<file path="config.mk">
export PLATFORM = asap7
export DESIGN_NAME = shift_reg_flat
export DESIGN_NICKNAME = d
export VERILOG_FILES = /design/src/rtl/shift_reg_if.sv /design/src/rtl/shift_reg.sv /design/src/flat_wrapper.sv
export SDC_FILE = /design/constraint.sdc
export NUM_CORES = 1
export LEC_CHECK = 0
export BUFFER_PORTS_ARGS = -buffer_cell BUFx3_ASAP7_75t_R
export CAP_MARGIN = 20
export CORE_ASPECT_RATIO = 0.8
export CORE_MARGIN = 3
export CORE_UTILIZATION = 23
export CORNER = BC
export CTS_CLUSTER_SIZE = 8
export DETAILED_ROUTE_END_ITERATION = 10
export PLACE_DENSITY = 0.44
export SYNTH_ARGS = -nofsm -noshare
export SYNTH_HDL_FRONTEND = slang
export SYNTH_SLANG_ARGS = --single-unit
</file>
<file path="constraint.sdc">
# times in ps, capacitances in fF
create_clock -name clk -period 200 [get_ports clk]
set_input_delay 20 -clock clk [delete_from_list [all_inputs] [get_ports clk]]
set_output_delay 20 -clock clk [all_outputs]
set_load 2 [all_outputs]
</file>
<file path="src/rtl/shift_reg_if.sv">
// Control/data bundle for shift_reg: the driver side supplies mode/enable/serial/parallel inputs,
// the register side returns its state plus the flags derived from it.
interface shift_reg_if #(
    parameter int WIDTH = 8
);
    logic             en;
    logic [2:0]       mode;
    logic [WIDTH-1:0] d;
    logic             sin_l;
    logic             sin_r;
    logic [WIDTH-1:0] q;
    logic [WIDTH-1:0] qn;
    logic             sout_l;
    logic             sout_r;
    logic             zero;

    modport master (
        output en, mode, d, sin_l, sin_r,
        input  q, qn, sout_l, sout_r, zero
    );

    modport slave (
        input  en, mode, d, sin_l, sin_r,
        output q, qn, sout_l, sout_r, zero
    );
endinterface

</file>
<file path="src/rtl/shift_reg.sv">
// Universal shift register (load/shift/rotate/asr/clear), one-cycle latency, en=0 holds; no backpressure.
// Rotate modes exist only when SHIFT_REG_ROTATE_EN is defined, otherwise modes 100/101 hold.
module shift_reg #(
    parameter int               WIDTH   = 8,
    parameter logic [WIDTH-1:0] RST_VAL = '0
) (
    input  logic      clk,
    input  logic      rst,
    shift_reg_if.slave bus
);
    localparam logic [2:0] M_HOLD = 3'b000;
    localparam logic [2:0] M_LOAD = 3'b001;
    localparam logic [2:0] M_SHL  = 3'b010;
    localparam logic [2:0] M_SHR  = 3'b011;
`ifdef SHIFT_REG_ROTATE_EN
    localparam logic [2:0] M_ROL  = 3'b100;
    localparam logic [2:0] M_ROR  = 3'b101;
`endif
    localparam logic [2:0] M_ASR  = 3'b110;
    localparam logic [2:0] M_CLR  = 3'b111;

    logic [WIDTH-1:0] r_q;
    logic [WIDTH-1:0] w_next;

    always_comb begin
        w_next = r_q;
        case (bus.mode)
            M_HOLD: w_next = r_q;
            M_LOAD: w_next = bus.d;
            M_SHL:  w_next = {r_q[WIDTH-2:0], bus.sin_l};
            M_SHR:  w_next = {bus.sin_r, r_q[WIDTH-1:1]};
`ifdef SHIFT_REG_ROTATE_EN
            M_ROL:  w_next = {r_q[WIDTH-2:0], r_q[WIDTH-1]};
            M_ROR:  w_next = {r_q[0], r_q[WIDTH-1:1]};
`endif
            M_ASR:  w_next = {r_q[WIDTH-1], r_q[WIDTH-1:1]};
            M_CLR:  w_next = '0;
            // Undefined or disabled encodings keep the current state.
            default: w_next = r_q;
        endcase
    end

    always_ff @(posedge clk or posedge rst) begin
        if (rst) begin
            r_q <= RST_VAL;
        end else if (bus.en) begin
            r_q <= w_next;
        end
    end

    // Flags look only at the registered state so they move with q and nothing else.
    assign bus.q      = r_q;
    assign bus.qn     = ~r_q;
    assign bus.sout_l = r_q[WIDTH-1];
    assign bus.sout_r = r_q[0];
    assign bus.zero   = (r_q == '0);
endmodule

</file>
<file path="src/flat_wrapper.sv">
// flat-port wrapper written by rule: the top's interface ports become plain ports
module shift_reg_flat 
#(
    parameter int               WIDTH   = 8,
    parameter logic [WIDTH-1:0] RST_VAL = '0
)
  (clk, rst, bus_en, bus_mode, bus_d, bus_sin_l, bus_sin_r, bus_q, bus_qn, bus_sout_l, bus_sout_r, bus_zero);
  shift_reg_if #(.WIDTH(WIDTH)) bus_i ();
  input  logic clk;
  input  logic rst;
  input wire logic [$bits(bus_i.en)-1:0] bus_en;
  input wire logic [$bits(bus_i.mode)-1:0] bus_mode;
  input wire logic [$bits(bus_i.d)-1:0] bus_d;
  input wire logic [$bits(bus_i.sin_l)-1:0] bus_sin_l;
  input wire logic [$bits(bus_i.sin_r)-1:0] bus_sin_r;
  output wire logic [$bits(bus_i.q)-1:0] bus_q;
  output wire logic [$bits(bus_i.qn)-1:0] bus_qn;
  output wire logic [$bits(bus_i.sout_l)-1:0] bus_sout_l;
  output wire logic [$bits(bus_i.sout_r)-1:0] bus_sout_r;
  output wire logic [$bits(bus_i.zero)-1:0] bus_zero;
  assign bus_i.en = bus_en;
  assign bus_i.mode = bus_mode;
  assign bus_i.d = bus_d;
  assign bus_i.sin_l = bus_sin_l;
  assign bus_i.sin_r = bus_sin_r;
  assign bus_q = bus_i.q;
  assign bus_qn = bus_i.qn;
  assign bus_sout_l = bus_i.sout_l;
  assign bus_sout_r = bus_i.sout_r;
  assign bus_zero = bus_i.zero;
  shift_reg #(.WIDTH(WIDTH), .RST_VAL(RST_VAL)) u_core (.clk(clk), .rst(rst), .bus(bus_i));
endmodule
</file>
<file path="asap7_excerpts/config.mk">
# From asap7/config.mk (excerpt)
# The design's config.mk overrides what is set with ?=.
export DONT_USE_CELLS          = *x1p*_ASAP7* *xp*_ASAP7*
export DONT_USE_CELLS          += SDF* ICG*
export MIN_ROUTING_LAYER       ?= M2
export MIN_CLK_ROUTING_LAYER   ?= M4
export MAX_ROUTING_LAYER       ?= M7
</file>
<file path="asap7_excerpts/tech.lef">
# From asap7/lef/asap7_tech_1x_201209.lef (excerpt)
LAYER M1
  TYPE ROUTING ;
  DIRECTION VERTICAL ;
  PITCH 0.036 ;
  WIDTH 0.018 ;
END M1
LAYER M2
  TYPE ROUTING ;
  DIRECTION HORIZONTAL ;
  WIDTH 0.018 ;
  PITCH 0.045 0.036 ;
END M2
LAYER M3
  TYPE ROUTING ;
  DIRECTION VERTICAL ;
  PITCH 0.036 ;
  WIDTH 0.018 ;
END M3
LAYER M4
  TYPE ROUTING ;
  DIRECTION HORIZONTAL ;
  PITCH 0.048 ;
  WIDTH 0.024 ;
END M4
LAYER M5
  TYPE ROUTING ;
  DIRECTION VERTICAL ;
  PITCH 0.048 ;
  WIDTH 0.024 ;
END M5
LAYER M6
  TYPE ROUTING ;
  DIRECTION HORIZONTAL ;
  PITCH 0.064 ;
  WIDTH 0.032 ;
END M6
LAYER M7
  TYPE ROUTING ;
  DIRECTION VERTICAL ;
  PITCH 0.064 ;
  WIDTH 0.032 ;
  TYPE ROUTING ;
  DIRECTION VERTICAL ;
END M7
# From asap7/lef/asap7sc7p5t_28_R_1x_220121a.lef (excerpt)
SITE asap7sc7p5t
  CLASS CORE ;
  SIZE 0.054 BY 0.270 ;
END asap7sc7p5t
</file>
<file path="asap7_excerpts/setRC.tcl">
# From asap7/setRC.tcl (excerpt)
# Resistance in kohm and capacitance in fF, per um of wire. Final timing uses extracted values instead.
set_layer_rc -layer M2 -resistance 4.62311E-02 -capacitance 1.84542E-01
set_layer_rc -layer M3 -resistance 3.63251E-02 -capacitance 1.53955E-01
set_layer_rc -layer M4 -resistance 2.03083E-02 -capacitance 1.89434E-01
set_layer_rc -layer M5 -resistance 1.93005E-02 -capacitance 1.71593E-01
set_layer_rc -layer M6 -resistance 1.18619E-02 -capacitance 1.76146E-01
set_layer_rc -layer M7 -resistance 1.25311E-02 -capacitance 1.47030E-01
set_wire_rc -signal -resistance 3.23151E-02 -capacitance 1.73323E-01
set_wire_rc -clock -resistance 5.13971E-02 -capacitance 1.44549E-01
</file>
<file path="asap7_excerpts/cells.lib">
/* Parts of the Liberty data used for synthesis and timing (excerpt, values as in the source).
   Cells: for some kinds of gate, the type with the most total area after synthesis of the first
   run. It also covers part of the worst setup path after synthesis of the first run. Delay tables
   are given for some arcs of that path, cut to the rows and columns near its slews and loads. Of an
   arc's conditions, only those that set its delay on the path are kept. All files have the units
   and conditions of the first. Other cells, attributes and tables are omitted. */
/* asap7/lib/NLDM/asap7sc7p5t_AO_RVT_FF_nldm_211120.lib.gz */
library (asap7sc7p5t_AO_RVT_FF_nldm_211120) {
  delay_model : table_lookup;
  capacitive_load_unit (1,ff);
  leakage_power_unit : "1pW";
  time_unit : "1ps";
  voltage_unit : "1V";
  nom_temperature : 0;
  nom_voltage : 0.77;
  operating_conditions (PVT_0P77V_0C) {
    process : 1;
    temperature : 0;
    voltage : 0.77;
  }
  lu_table_template (delay_template_7x7_x1) {
    variable_1 : input_net_transition;
    variable_2 : total_output_net_capacitance;
  }
  cell (AO22x2_ASAP7_75t_R) {
    area : 0.1458;
    leakage_power () {
      value : 123.291;
    }
    pin (Y) {
      direction : output;
      function : "(A1 * A2) + (B1 * B2)";
      timing () {
        related_pin : "B1";
        timing_sense : positive_unate;
        timing_type : combinational;
        when : "(!A1 * A2 * B2)";
        cell_rise (delay_template_7x7_x1) {
          index_1 ("5, 10, 20");
          index_2 ("1.44, 2.88");
          values ( \
            "15.7957, 18.4452", \
            "16.7206, 19.3644", \
            "18.498, 21.1497" \
          );
        }
      }
    }
    pin (A1) {
      direction : input;
      capacitance : 0.572704;
    }
    pin (A2) {
      direction : input;
      capacitance : 0.622443;
    }
    pin (B1) {
      direction : input;
      capacitance : 0.609381;
    }
    pin (B2) {
      direction : input;
      capacitance : 0.648766;
    }
  }
}
/* asap7/lib/NLDM/asap7sc7p5t_INVBUF_RVT_FF_nldm_220122.lib.gz */
library (asap7sc7p5t_INVBUF_RVT_FF_nldm_211120) {
  lu_table_template (delay_template_7x7_x1) {
    variable_1 : input_net_transition;
    variable_2 : total_output_net_capacitance;
  }
  cell (INVx1_ASAP7_75t_R) {
    area : 0.04374;
    pin (Y) {
      direction : output;
      function : "!A";
      timing () {
        related_pin : "A";
        timing_sense : negative_unate;
        timing_type : combinational;
        cell_rise (delay_template_7x7_x1) {
          index_1 ("5, 10, 20");
          index_2 ("0.72, 1.44, 2.88");
          values ( \
            "5.14806, 7.10554, 10.9386", \
            "6.61307, 8.77241, 12.5882", \
            "8.68634, 11.5546, 16.0743" \
          );
        }
      }
    }
    pin (A) {
      direction : input;
      capacitance : 0.683716;
    }
  }
}
/* asap7/lib/NLDM/asap7sc7p5t_OA_RVT_FF_nldm_211120.lib.gz */
library (asap7sc7p5t_OA_RVT_FF_nldm_211120) {
  cell (OA211x2_ASAP7_75t_R) {
    area : 0.11664;
    leakage_power () {
      value : 109.87;
    }
    pin (Y) {
      direction : output;
      function : "(A1 * B * C) + (A2 * B * C)";
    }
    pin (A1) {
      direction : input;
      capacitance : 0.541166;
    }
    pin (A2) {
      direction : input;
      capacitance : 0.570419;
    }
    pin (B) {
      direction : input;
      capacitance : 0.437017;
    }
    pin (C) {
      direction : input;
      capacitance : 0.447261;
    }
  }
}
/* asap7/lib/NLDM/asap7sc7p5t_SIMPLE_RVT_FF_nldm_211120.lib.gz */
library (asap7sc7p5t_SIMPLE_RVT_FF_nldm_250407) {
  lu_table_template (delay_template_7x7) {
    variable_1 : input_net_transition;
    variable_2 : total_output_net_capacitance;
  }
  cell (OR3x4_ASAP7_75t_R) {
    area : 0.13122;
    pin (Y) {
      direction : output;
      function : "(A) + (B) + (C)";
      timing () {
        related_pin : "A";
        timing_sense : positive_unate;
        timing_type : combinational;
        cell_fall (delay_template_7x7) {
          index_1 ("20, 40");
          index_2 ("2.88, 5.76");
          values ( \
            "36.5807, 39.9596", \
            "42.5847, 45.9486" \
          );
        }
      }
    }
    pin (A) {
      direction : input;
      capacitance : 0.654447;
    }
    pin (B) {
      direction : input;
      capacitance : 0.61331;
    }
    pin (C) {
      direction : input;
      capacitance : 0.642274;
    }
  }
}
/* asap7/lib/NLDM/asap7sc7p5t_SEQ_RVT_FF_nldm_220123.lib */
library (asap7sc7p5t_SEQ_RVT_FF_nldm_220123) {
  lu_table_template (delay_template_7x7) {
    variable_1 : input_net_transition;
    variable_2 : total_output_net_capacitance;
  }
  cell (DFFASRHQNx1_ASAP7_75t_R) {
    area : 0.37908;
    leakage_power () {
      value : 190.671;
    }
    pin (QN) {
      direction : output;
      function : "IQN";
      timing () {
        related_pin : "CLK";
        timing_sense : non_unate;
        timing_type : rising_edge;
        cell_fall (delay_template_7x7) {
          index_1 ("5, 10");
          index_2 ("2.88, 5.76");
          values ( \
            "46.7566, 56.3899", \
            "48.2945, 57.9249" \
          );
        }
      }
    }
    pin (CLK) {
      direction : input;
      capacitance : 0.503152;
    }
    pin (D) {
      direction : input;
      capacitance : 0.623429;
    }
    pin (RESETN) {
      direction : input;
      capacitance : 0.802909;
    }
    pin (SETN) {
      direction : input;
      capacitance : 1.16446;
    }
    ff (IQN,IQNN) {
      clear : "!SETN";
      clocked_on : "CLK";
      next_state : "!D";
      preset : "!RESETN";
    }
  }
}
</file>
Yosys cells after proc, flatten, opt, wreduce, memory -nomap -nowiden --
Index checks and enable logic that the tools add are counted.
Cells by class: div/mod/pow operators 0, order comparisons 0, eq/ne operators 5, bitwise logic cells 2, shift-type cells 0, multipliers 0, add/subtract/negate cells 0, multiplexer cells 1, reduce and logical (&&, ||, !) cells 5
Operator list (number):
- $pmux 8 s5 | 1
- $logic_not 8->1 | 1
- $not 8->8 | 1
- $eq 3x2->1 const B | 2
- $eq 3x3->1 const B | 2
- $reduce_bool 5->1 | 1
- $reduce_bool 4->1 | 1
- $eq 3x1->1 const B | 1
- $reduce_and 3->1 | 1
- $reduce_and 2->1 | 1
- $not 1->1 | 1
Word-level totals: bits in read-only memories 0, bits in registers 8, memory bits (writable) 0, bits in latches 0, word-level logic and storage cells 15, output and inout port bits 19, memories kept 0, input port bits 16

Depth between registers and ports, before layout --
Gate-level depths: netlist of the first run.
depth in word-level cells 3, depth in mapped cells 6, mapped depth without buffers 4

Worst setup path before layout of the first run --
OpenSTA, ideal clock, no wires.
path kind register -> register, start point reg u_core.r_q[4], in the netlist u_core.bus.q[4], end point reg u_core.r_q[5], in the netlist u_core.bus.q[5], cell stages (with the launch flop) 5, setup slack 50.2 ps, period minus slack after synthesis 149.8 ps, data required time 185.3 ps, arrival 135.0 ps, library setup time 14.7 ps, buffers on the path 0, path through DFFASRHQNx1 > OR3x4 > OA211x2 > INVx1 > AO22x2
Between the ends: cells in the longest elaborated chain, start to end 1
Ends and longest elaborated chain:
- start: declaration | RTL line shift_reg.sv:22 | logic [WIDTH-1:0] r_q;
- start signal: assignment | RTL line shift_reg.sv:47 | r_q <= w_next;
- $pmux 8 s5 | RTL line shift_reg.sv:27 | case (bus.mode)
Every way passes these cells. A chain may end at the register's enable or synchronous reset.

Worst setup path in the final report of the first run --
start point reg u_core.r_q[1], in the netlist u_core.bus.q[1], end point out bus_zero
Between the ends: cells in the longest elaborated chain, start to end 1
Ends and longest elaborated chain:
- $logic_not 8->1 | RTL line shift_reg.sv:56 | assign bus.zero = (r_q == '0);
- end: declaration | RTL line flat_wrapper.sv:20 | output wire logic [$bits(bus_i.zero)-1:0] bus_zero;
Every way passes these cells.

Use of the excerpt's cells after synthesis of the first run --
Instances and area:
- DFFASRHQNx1 | number 8, area 3.033 um^2
- OA211x2 | number 14, area 1.633 um^2
- AO22x2 | number 7, area 1.021 um^2
- INVx1 | number 17, area 0.744 um^2
- OR3x4 | number 2, area 0.262 um^2
- other types (17) | number 28, area 2.945 um^2
- total | number 76, area 9.637 um^2

Slew, load and delay along the worst setup path after synthesis of the first run --
OpenSTA, ideal clock, no wires.
Start of the path: path kind register -> register, clock arrival at the launching flip-flop 0.0 ps
Arcs:
- DFFASRHQNx1 | timing arc CLK to QN, edge in and out rise to fall, slew at the input 0.0 ps, fanout 5, load 4.44 fF, arc delay 50.5 ps
- OR3x4 | timing arc A to Y, edge in and out fall to fall, slew at the input 34.2 ps, fanout 1, load 0.43 fF, arc delay 38.0 ps
- OA211x2 | timing arc B to Y, edge in and out fall to fall, slew at the input 10.7 ps, fanout 1, load 0.68 fF, arc delay 25.9 ps
- INVx1 | timing arc A to Y, edge in and out fall to rise, slew at the input 9.3 ps, fanout 1, load 0.61 fF, arc delay 6.1 ps
- AO22x2 | timing arc B1 to Y, edge in and out rise to rise, slew at the input 6.8 ps, fanout 1, load 0.62 fF, arc delay 14.6 ps
End of the path: arrival 135.0 ps, data required time 185.3 ps, setup slack 50.2 ps

==> flow_summary.toml, run 1 <==
[clock_network]
cts_max_level = 1
clk_latency_ps = 28
cts_sinks = 8
ctsResizeCount = 0
cts_root_buf = "BUFx2"
cts_tree = "built"
cts_hold_buf = 0
clockBufferDepth = 2
cts_buffers = 3
clk_pin_slew_worst_paths_ps = 11
postCtsSetupBuffers = 0

[logic_synthesis]
syn_inst = 76
synth_top_cell_area_share = 0.315
syn_area_per_cell_um2 = 0.127
synth_area_leaders = "DFFASRHQNx1, OA211x2, AO22x2"
synth_cell_types = 22
seq_area_frac_synth = 0.315
netlist.top_cell.by_area = "DFFASRHQNx1"
synthesis.area_um2 = 9.64
yosys_warnings = 1
ys_ff_latch = 8

[flow_run]
maxCapViolations = 0

[pwr]
total_power_mw = 0.240
p_leak_nw = 7.11
power_density_mw_per_mm2 = 17700
ir_drop_mv = 2.91

[placed_design]
numPlacedInstances = 150
place_ws_ps = 44.6
gp_congestion = 0.476
portBuffers = 34
post-dp-hpwl_um = 275
place_area_um2 = 13.4

[route]
wl_per_cell_um = 2.21
drt-total-wl_um = 338
drc = 0
postRouteAntennaNets = 0
first_pass_iters = 2
wl_m2_um = 129
vias = 862
wl_m4_um = 66
maxUsedRoutingLayer = "M5"
vias_per_cell = 5.63
wl_m3_um = 115
drt_iter0_drc = 11

[sta]
tns_ps = 0
fmax_mhz = 5690
rsz0062_at_grt = "false"
slew_headroom = 0.823
setup_violations = 0
skew_ps = 1.28
fin_crit_ps = 176
hold_violations = 0
layout_setup_ws_ps = 24.2
slew_viol_final = 0
post-route-period-util = 0.879
whs_ps = 1.39
tightest_slew_ps = 56.5

[worst_setup_path]
cp.required_ps = 180
slowest_stage = "DFFASRHQNx1"
r2r_slack_ps = 51
setup.worst_path.end_class = "output pin"
reg2reg_depth = 4
cp_max_fo = 5
cp.arrival_ps = 156
crit_chain = "AND4x1 -> AND5x1 -> BUFx3"
cpPeakStageDelay_ps = 53
crit_path_start_kind = "flop"
critical_path_class = "reg -> out"

[final_layout]
layout_commonest_cell = "BUFx3"
syn_to_final_growth_pct = 40.9
nets = 131
num_antenna_cells = 0
drive_above_1_share = 0.602
layout_common_cells = "BUFx3, INVx1, OA211x2"
final_util = 0.350
largest_register_ff_count = 8
instances_no_fill = 153
postLayoutCellArea_um2 = 13.6

[run_status]
status = "finished clean"

[global_routing]
grt_pass1_wl_um = 488
grt_overflow = 0
grtUsageTotal = 0.0259
grt_pass1_vias = 836
grt_max_degree = 17

[floorplan]
die_h_um = 11.8
core_um2 = 38.8
boundaryPins = 35
core.rowCount = 20
start_util = 0.248
die_area_um2 = 156
fp.dieW_um = 13.2

[hold_path]
min_path_type = "in -> async"
power by group:
part	internal [mW]	switching [mW]	total, mW
clock network	0.0201	0.0207	0.0408
logic	0.0680	0.0530	0.121
registers	0.0630	0.0150	0.0781
routing by layer:
layer	vias up	global-route usage
M7	-	0
M6	0	0
M5	0	0.0123
M4	16	0.0309
M3	61	0.0340
M2	457	0.0533
M1	328	-
layout make-up:
class | count | area, um^2
clock buffer | 3 | 0.219
inverter | 18 | 0.831
tie | 8 | 0.350
tap | 40 | 1.17
sequential | 8 | 3.03
timing repair buffer | 34 | 2.97
fill | 228 | 25.2
multi-input combinational | 42 | 5.00
Yosys cell counts (all sizes together):
master and number:
AND2 1, AND3 1, AND4 1, AND5 1, AO21 2, AO22 7, AO31 1, BUF 7
DFFASRHQN 8, INV 18, NAND2 2, NAND3 1, NOR2 2, OA21 1, OA211 14, OR3 7
TIEHI 1, XNOR2 1
logic make-up after synthesis:
| group | Yosys count | share of synthesized area |
|---|---|---|
| compound gates | 25 | 0.328 |
| buf+inv | 25 | 0.162 |
| simple gates | 16 | 0.172 |
| flops | 8 | 0.315 |
| xor+xnor | 1 | 0.0182 |
| other cells | 1 | 0.00454 |
worst max-delay path: cells and delay by family (launching register included):
kind / cells / cell delay (ps)
DFF: 1 / 53
buffers and inverters: 1 / 16
and+or+nand+nor: 2 / 58
worst paths after layout:
check / start / to
min in group clk: bus_d[7] / u_core.bus.q[7]$_DFFE_PP0P_
worst max register to register: u_core.bus.q[5]$_DFFE_PP0P_ / u_core.bus.q[6]$_DFFE_PP0P_
worst min-delay path: rst / u_core.bus.q[2]$_DFFE_PP0P_
max in group asynchronous: rst / u_core.bus.q[7]$_DFFE_PP0P_
worst max-delay path: u_core.bus.q[1]$_DFFE_PP0P_ / bus_zero
worst min register to register: u_core.bus.q[4]$_DFFE_PP0P_ / u_core.bus.q[4]$_DFFE_PP0P_
(Power assumes the default switching activity.)
==> run 2: changes to the inputs <==
--- a/config.mk
+++ b/config.mk
@@ -8,7 +8,7 @@
 export BUFFER_PORTS_ARGS = -buffer_cell BUFx3_ASAP7_75t_R
 export CAP_MARGIN = 20
 export CORE_ASPECT_RATIO = 0.8
-export CORE_MARGIN = 3
+export CORE_MARGIN = 1.5
 export CORE_UTILIZATION = 23
 export CORNER = BC
 export CTS_CLUSTER_SIZE = 8
==> run 2 against run 1 <==
Compared with the run above:
- cell count rose by 1.3%
- final area rose by 0.43%
- sequential power barely moved
- critical path type unchanged
- global-route usage rose by 1.3 points
- clock power barely moved
==> flow_summary.toml, run 2 (synthesized netlist as in run 1, its figures left out) <==
[worst_setup_path]
reg2reg_depth = 4
r2r-end = "u_core.bus.q[5]$_DFFE_PP0P_"
setup.worst_path.end_class = "output pin"
cp.required_ps = 180
crit_chain = "AND4x1 -> AND5x1 -> BUFx3"
slowest_stage = "DFFASRHQNx1"
crit_path_start_kind = "flop"
cp.arrival_ps = 154
cpPeakStageDelay_ps = 53
r2r_slack_ps = 51
rr_startpoint = "u_core.bus.q[4]$_DFFE_PP0P_"
critical_path_class = "reg -> out"
cp_max_fo = 5

[global_routing]
grt_pass1_vias = 830
grt_util_m3 = 0.0627
use_m4 = 0.0312
grt_max_degree = 17
grt_pass1_wl_um = 434
use_m2 = 0.0935
grtUsageTotal = 0.0391
grt_overflow = 0
grt_busiest_layer = "M2"

[final_layout]
instances_no_fill = 155
num_antenna_cells = 0
layout_commonest_cell = "BUFx3"
postLayoutCellArea_um2 = 13.6
nets = 131
layout_common_cells = "BUFx3, INVx1, OA211x2"
largest_register_ff_count = 8
drive_above_1_share = 0.602
syn_to_final_growth_pct = 41.5
n_fill_cell = 213

[pwr]
ir_drop_mv = 3.34
power_density_mw_per_mm2 = 17500
p_leak_nw = 7.11

[floorplan]
boundaryPins = 35
die_area_um2 = 90.0
die_h_um = 8.79
core.rowCount = 21
start_util = 0.237
core_um2 = 40.7
fp.dieW_um = 10.2

[sta]
rsz0062_at_grt = "false"
layout_setup_ws_ps = 26.3
slew_headroom = 0.821
skew_ps = 1.13
setup_violations = 0
fmax_mhz = 5760
slew_viol_final = 0
fin_crit_ps = 174
tightest_slew_ps = 57.3
hold_violations = 0
post-route-period-util = 0.868
tns_ps = 0

[route]
wl_per_cell_um = 1.79
vias_per_cell = 5.52
drt_iter0_drc = 41
drc = 0
first_pass_iters = 2
postRouteAntennaNets = 0
vias = 855
drt-total-wl_um = 278

[clock_network]
cts_max_level = 1
cts_hold_buf = 0
clockBufferDepth = 2
cts_tree = "built"
ctsResizeCount = 0
clk_latency_ps = 28
cts_root_buf = "BUFx2"
cts_buffers = 3
postCtsSetupBuffers = 0
cts_sinks = 8
clk_pin_slew_worst_paths_ps = 11

[placed_design]
gp_congestion = 0.489
portBuffers = 34
place_area_um2 = 13.4
place_ws_ps = 44.8
post-dp-hpwl_um = 217
numPlacedInstances = 152

[flow_run]
maxCapViolations = 0

[hold_path]
min_path_type = "in -> async"

[run_status]
status = "finished clean"
[run 2: cell counts in the layout (fill, tap and decap cells not counted)]
Identical to the previous run, type by type.
[run 2: stage by stage]
| step | power, mW | hold WS (ps) | utilization |
|---|---|---|---|
| after floorplan | 0.152 | 17.3 | - |
| after global placement | 0.200 | 30.3 | 0.329 |
| after detailed placement | 0.200 | 30.3 | 0.329 |
| after CTS | 0.241 | 1.33 | 0.335 |
| after global routing | 0.249 | 1.10 | 0.335 |
| final | 0.238 | 0.831 | 0.335 |
[run 2: how the worst max path moves through the flow]
stage | from | end | slack (ps) | cells after the start
3_3_place_gp | bus_mode[2] | u_core.bus.q[5]$_DFFE_PP0P_ | 46 | 5
6_report | u_core.bus.q[1]$_DFFE_PP0P_ | bus_zero | 26 | 3
3_5_place_dp | bus_mode[2] | u_core.bus.q[5]$_DFFE_PP0P_ | 45 | 5
5_1_grt | u_core.bus.q[1]$_DFFE_PP0P_ | bus_zero | 22 | 3
4_1_cts | u_core.bus.q[1]$_DFFE_PP0P_ | bus_zero | 25 | 3
2_1_floorplan | u_core.bus.q[4]$_DFFE_PP0P_ | u_core.bus.q[5]$_DFFE_PP0P_ | 50 | 4
[run 2: routing by layer]
layer | wire (um) | share of wire
M6 | 0 | 0
M5 | 9 | 0.032
M3 | 109 | 0.39
M4 | 33 | 0.12
M7 | 0 | 0
M2 | 126 | 0.45
[run 2: area by class of cell]
cell class | instances | area [um^2] | share of cell area
multi-input combinational | 42 | 5.00 | 0.367
clock buffer | 3 | 0.219 | 0.0160
tie | 8 | 0.350 | 0.0257
inverter | 18 | 0.831 | 0.0610
sequential | 8 | 3.03 | 0.222
timing repair buffer | 34 | 2.97 | 0.218
tap | 42 | 1.22 | 0.0898
[run 2: critical path, delay by kind of cell, from the launching register on]
family | cells | cell delay (ps)
AND/OR/NAND/NOR | 2 | 57
flip-flops | 1 | 53
buffers and inverters | 1 | 15
[run 2: power breakdown]
part	internal, mW	leakage, nW	total (mW)	switching, mW
clock network	0.0201	0.130	0.0407	0.0206
registers	0.0630	0.920	0.0780	0.0149
logic	0.0680	6.06	0.120	0.0516
==> run 3: changes to the inputs <==
--- a/config.mk
+++ b/config.mk
@@ -13,6 +13,7 @@
 export CORNER = BC
 export CTS_CLUSTER_SIZE = 8
 export DETAILED_ROUTE_END_ITERATION = 10
+export GPL_TIMING_DRIVEN = 0
 export PLACE_DENSITY = 0.44
 export SYNTH_ARGS = -nofsm -noshare
 export SYNTH_HDL_FRONTEND = slang
==> run 3 against run 2 <==
Compared with the run above:
- worst hold slack improved by 0.14 ps
- via count rose by 3.0%
- setup slack got worse by 1.6 ps
- clock power rose by 3%
- largest cell class unchanged
==> flow_summary.toml, run 3 (synthesized netlist as in run 1, its figures left out) <==
[route]
wl_per_cell_um = 1.73
vias_per_cell = 5.51
drt_iter0_drc = 16
drc = 0
postRouteAntennaNets = 0
drt-total-wl_um = 277
vias = 881
first_pass_iters = 2

[sta]
setup_violations = 0
fin_crit_ps = 175
fmax_mhz = 5710
whs_ps = 0.972
tns_ps = 0
skew_ps = 1.38
slew_headroom = 0.835
tightest_slew_ps = 52.8
rsz0062_at_grt = "false"
layout_setup_ws_ps = 24.8
slew_viol_final = 0
post-route-period-util = 0.876
hold_violations = 0

[final_layout]
nets = 136
n_fill_cell = 234
syn_to_final_growth_pct = 47.2
layout_common_cells = "BUFx3, INVx1, OA211x2"
seq_area_um2 = 3.03
multi_input_area_um2 = 5.00
num_antenna_cells = 0
postLayoutCellArea_um2 = 14.2
drive_above_1_share = 0.619
largest_register_ff_count = 8
layout_commonest_cell = "BUFx3"
final_util = 0.348
instances_no_fill = 160

[clock_network]
clockBufferDepth = 2
clk_pin_slew_worst_paths_ps = 12
cts_buffers = 3
cts_tree = "built"
postCtsSetupBuffers = 0
cts_hold_buf = 0
cts_root_buf = "BUFx2"
cts_sinks = 8
cts_max_level = 1
ctsResizeCount = 0
clk_latency_ps = 28

[worst_setup_path]
crit_path_start_kind = "flop"
crit_path_end = "bus_zero"
critical_path_class = "reg -> out"
r2r-end = "u_core.bus.q[5]$_DFFE_PP0P_"
setup.worst_path.end_class = "output pin"
reg2reg_depth = 4
cp.required_ps = 180
startpoint = "u_core.bus.q[1]$_DFFE_PP0P_"
rr_startpoint = "u_core.bus.q[4]$_DFFE_PP0P_"
r2r_slack_ps = 50
cp_max_fo = 5
cp.arrival_ps = 155

[placed_design]
numPlacedInstances = 157
place_ws_ps = 50.2
place_area_um2 = 14.0
gp_congestion = 0.486
portBuffers = 32
post-dp-hpwl_um = 220

[global_routing]
grtUsageTotal = 0.0387
grt_pass1_wl_um = 429
grt_overflow = 0
grt_pass1_vias = 831
grt_max_degree = 11

[pwr]
power_density_mw_per_mm2 = 17300
total_power_mw = 0.245
p_leak_nw = 7.56
ir_drop_mv = 2.73

[hold_path]
min_path_type = "in -> async"

[flow_run]
maxCapViolations = 0

[floorplan]
boundaryPins = 35
die_area_um2 = 90.0
start_util = 0.237
die_h_um = 8.79
core_um2 = 40.7
fp.dieW_um = 10.2
core.rowCount = 21

[run_status]
status = "finished clean"
run 3: cell count changes in the layout (fill, tap and decap cells not counted), sizes merged:
cell  delta
BUF      +5
run 3: routing by layer:
layer	wire, um	up-vias	track usage
M7	0	-	0
M6	0	0	0
M5	8	0	0.0127
M4	32	13	0.0233
M3	108	51	0.0599
M2	126	480	0.0967
M1	-	337	-
run 3: area by class of cell:
class | instances | area share
repair buffers | 32 | 0.197
clock buffers | 3 | 0.0154
plain buffers | 7 | 0.0514
multi-input cells | 42 | 0.353
well taps | 42 | 0.0863
flip-flops and latches | 8 | 0.214
inverters | 18 | 0.0586
tie cells | 8 | 0.0247
run 3: where the power goes:
part	leakage (nW)	switching, mW	total [mW]	internal [mW]
sequential	0.920	0.0151	0.0781	0.0630
clock	0.130	0.0218	0.0419	0.0201
combinational	6.51	0.0520	0.125	0.0728
run 3: worst min-delay path by stage:
stage | start | endpoint | slack, ps | cells after the start
after floorplan | rst | u_core.bus.q[0]$_DFFE_PP0P_ | 17 | 1
after global placement | rst | u_core.bus.q[2]$_DFFE_PP0P_ | 30 | 2
after detailed placement | rst | u_core.bus.q[1]$_DFFE_PP0P_ | 30 | 2
after CTS | rst | u_core.bus.q[1]$_DFFE_PP0P_ | 0.9 | 2
after global routing | rst | u_core.bus.q[1]$_DFFE_PP0P_ | 1 | 2
final | rst | u_core.bus.q[1]$_DFFE_PP0P_ | 1 | 2
run 3: worst max-delay path: stages, from the launching register on:
cell         delay (ps)
DFFASRHQNx1          53
AND4x1               27
AND5x1               31
BUFx3                15
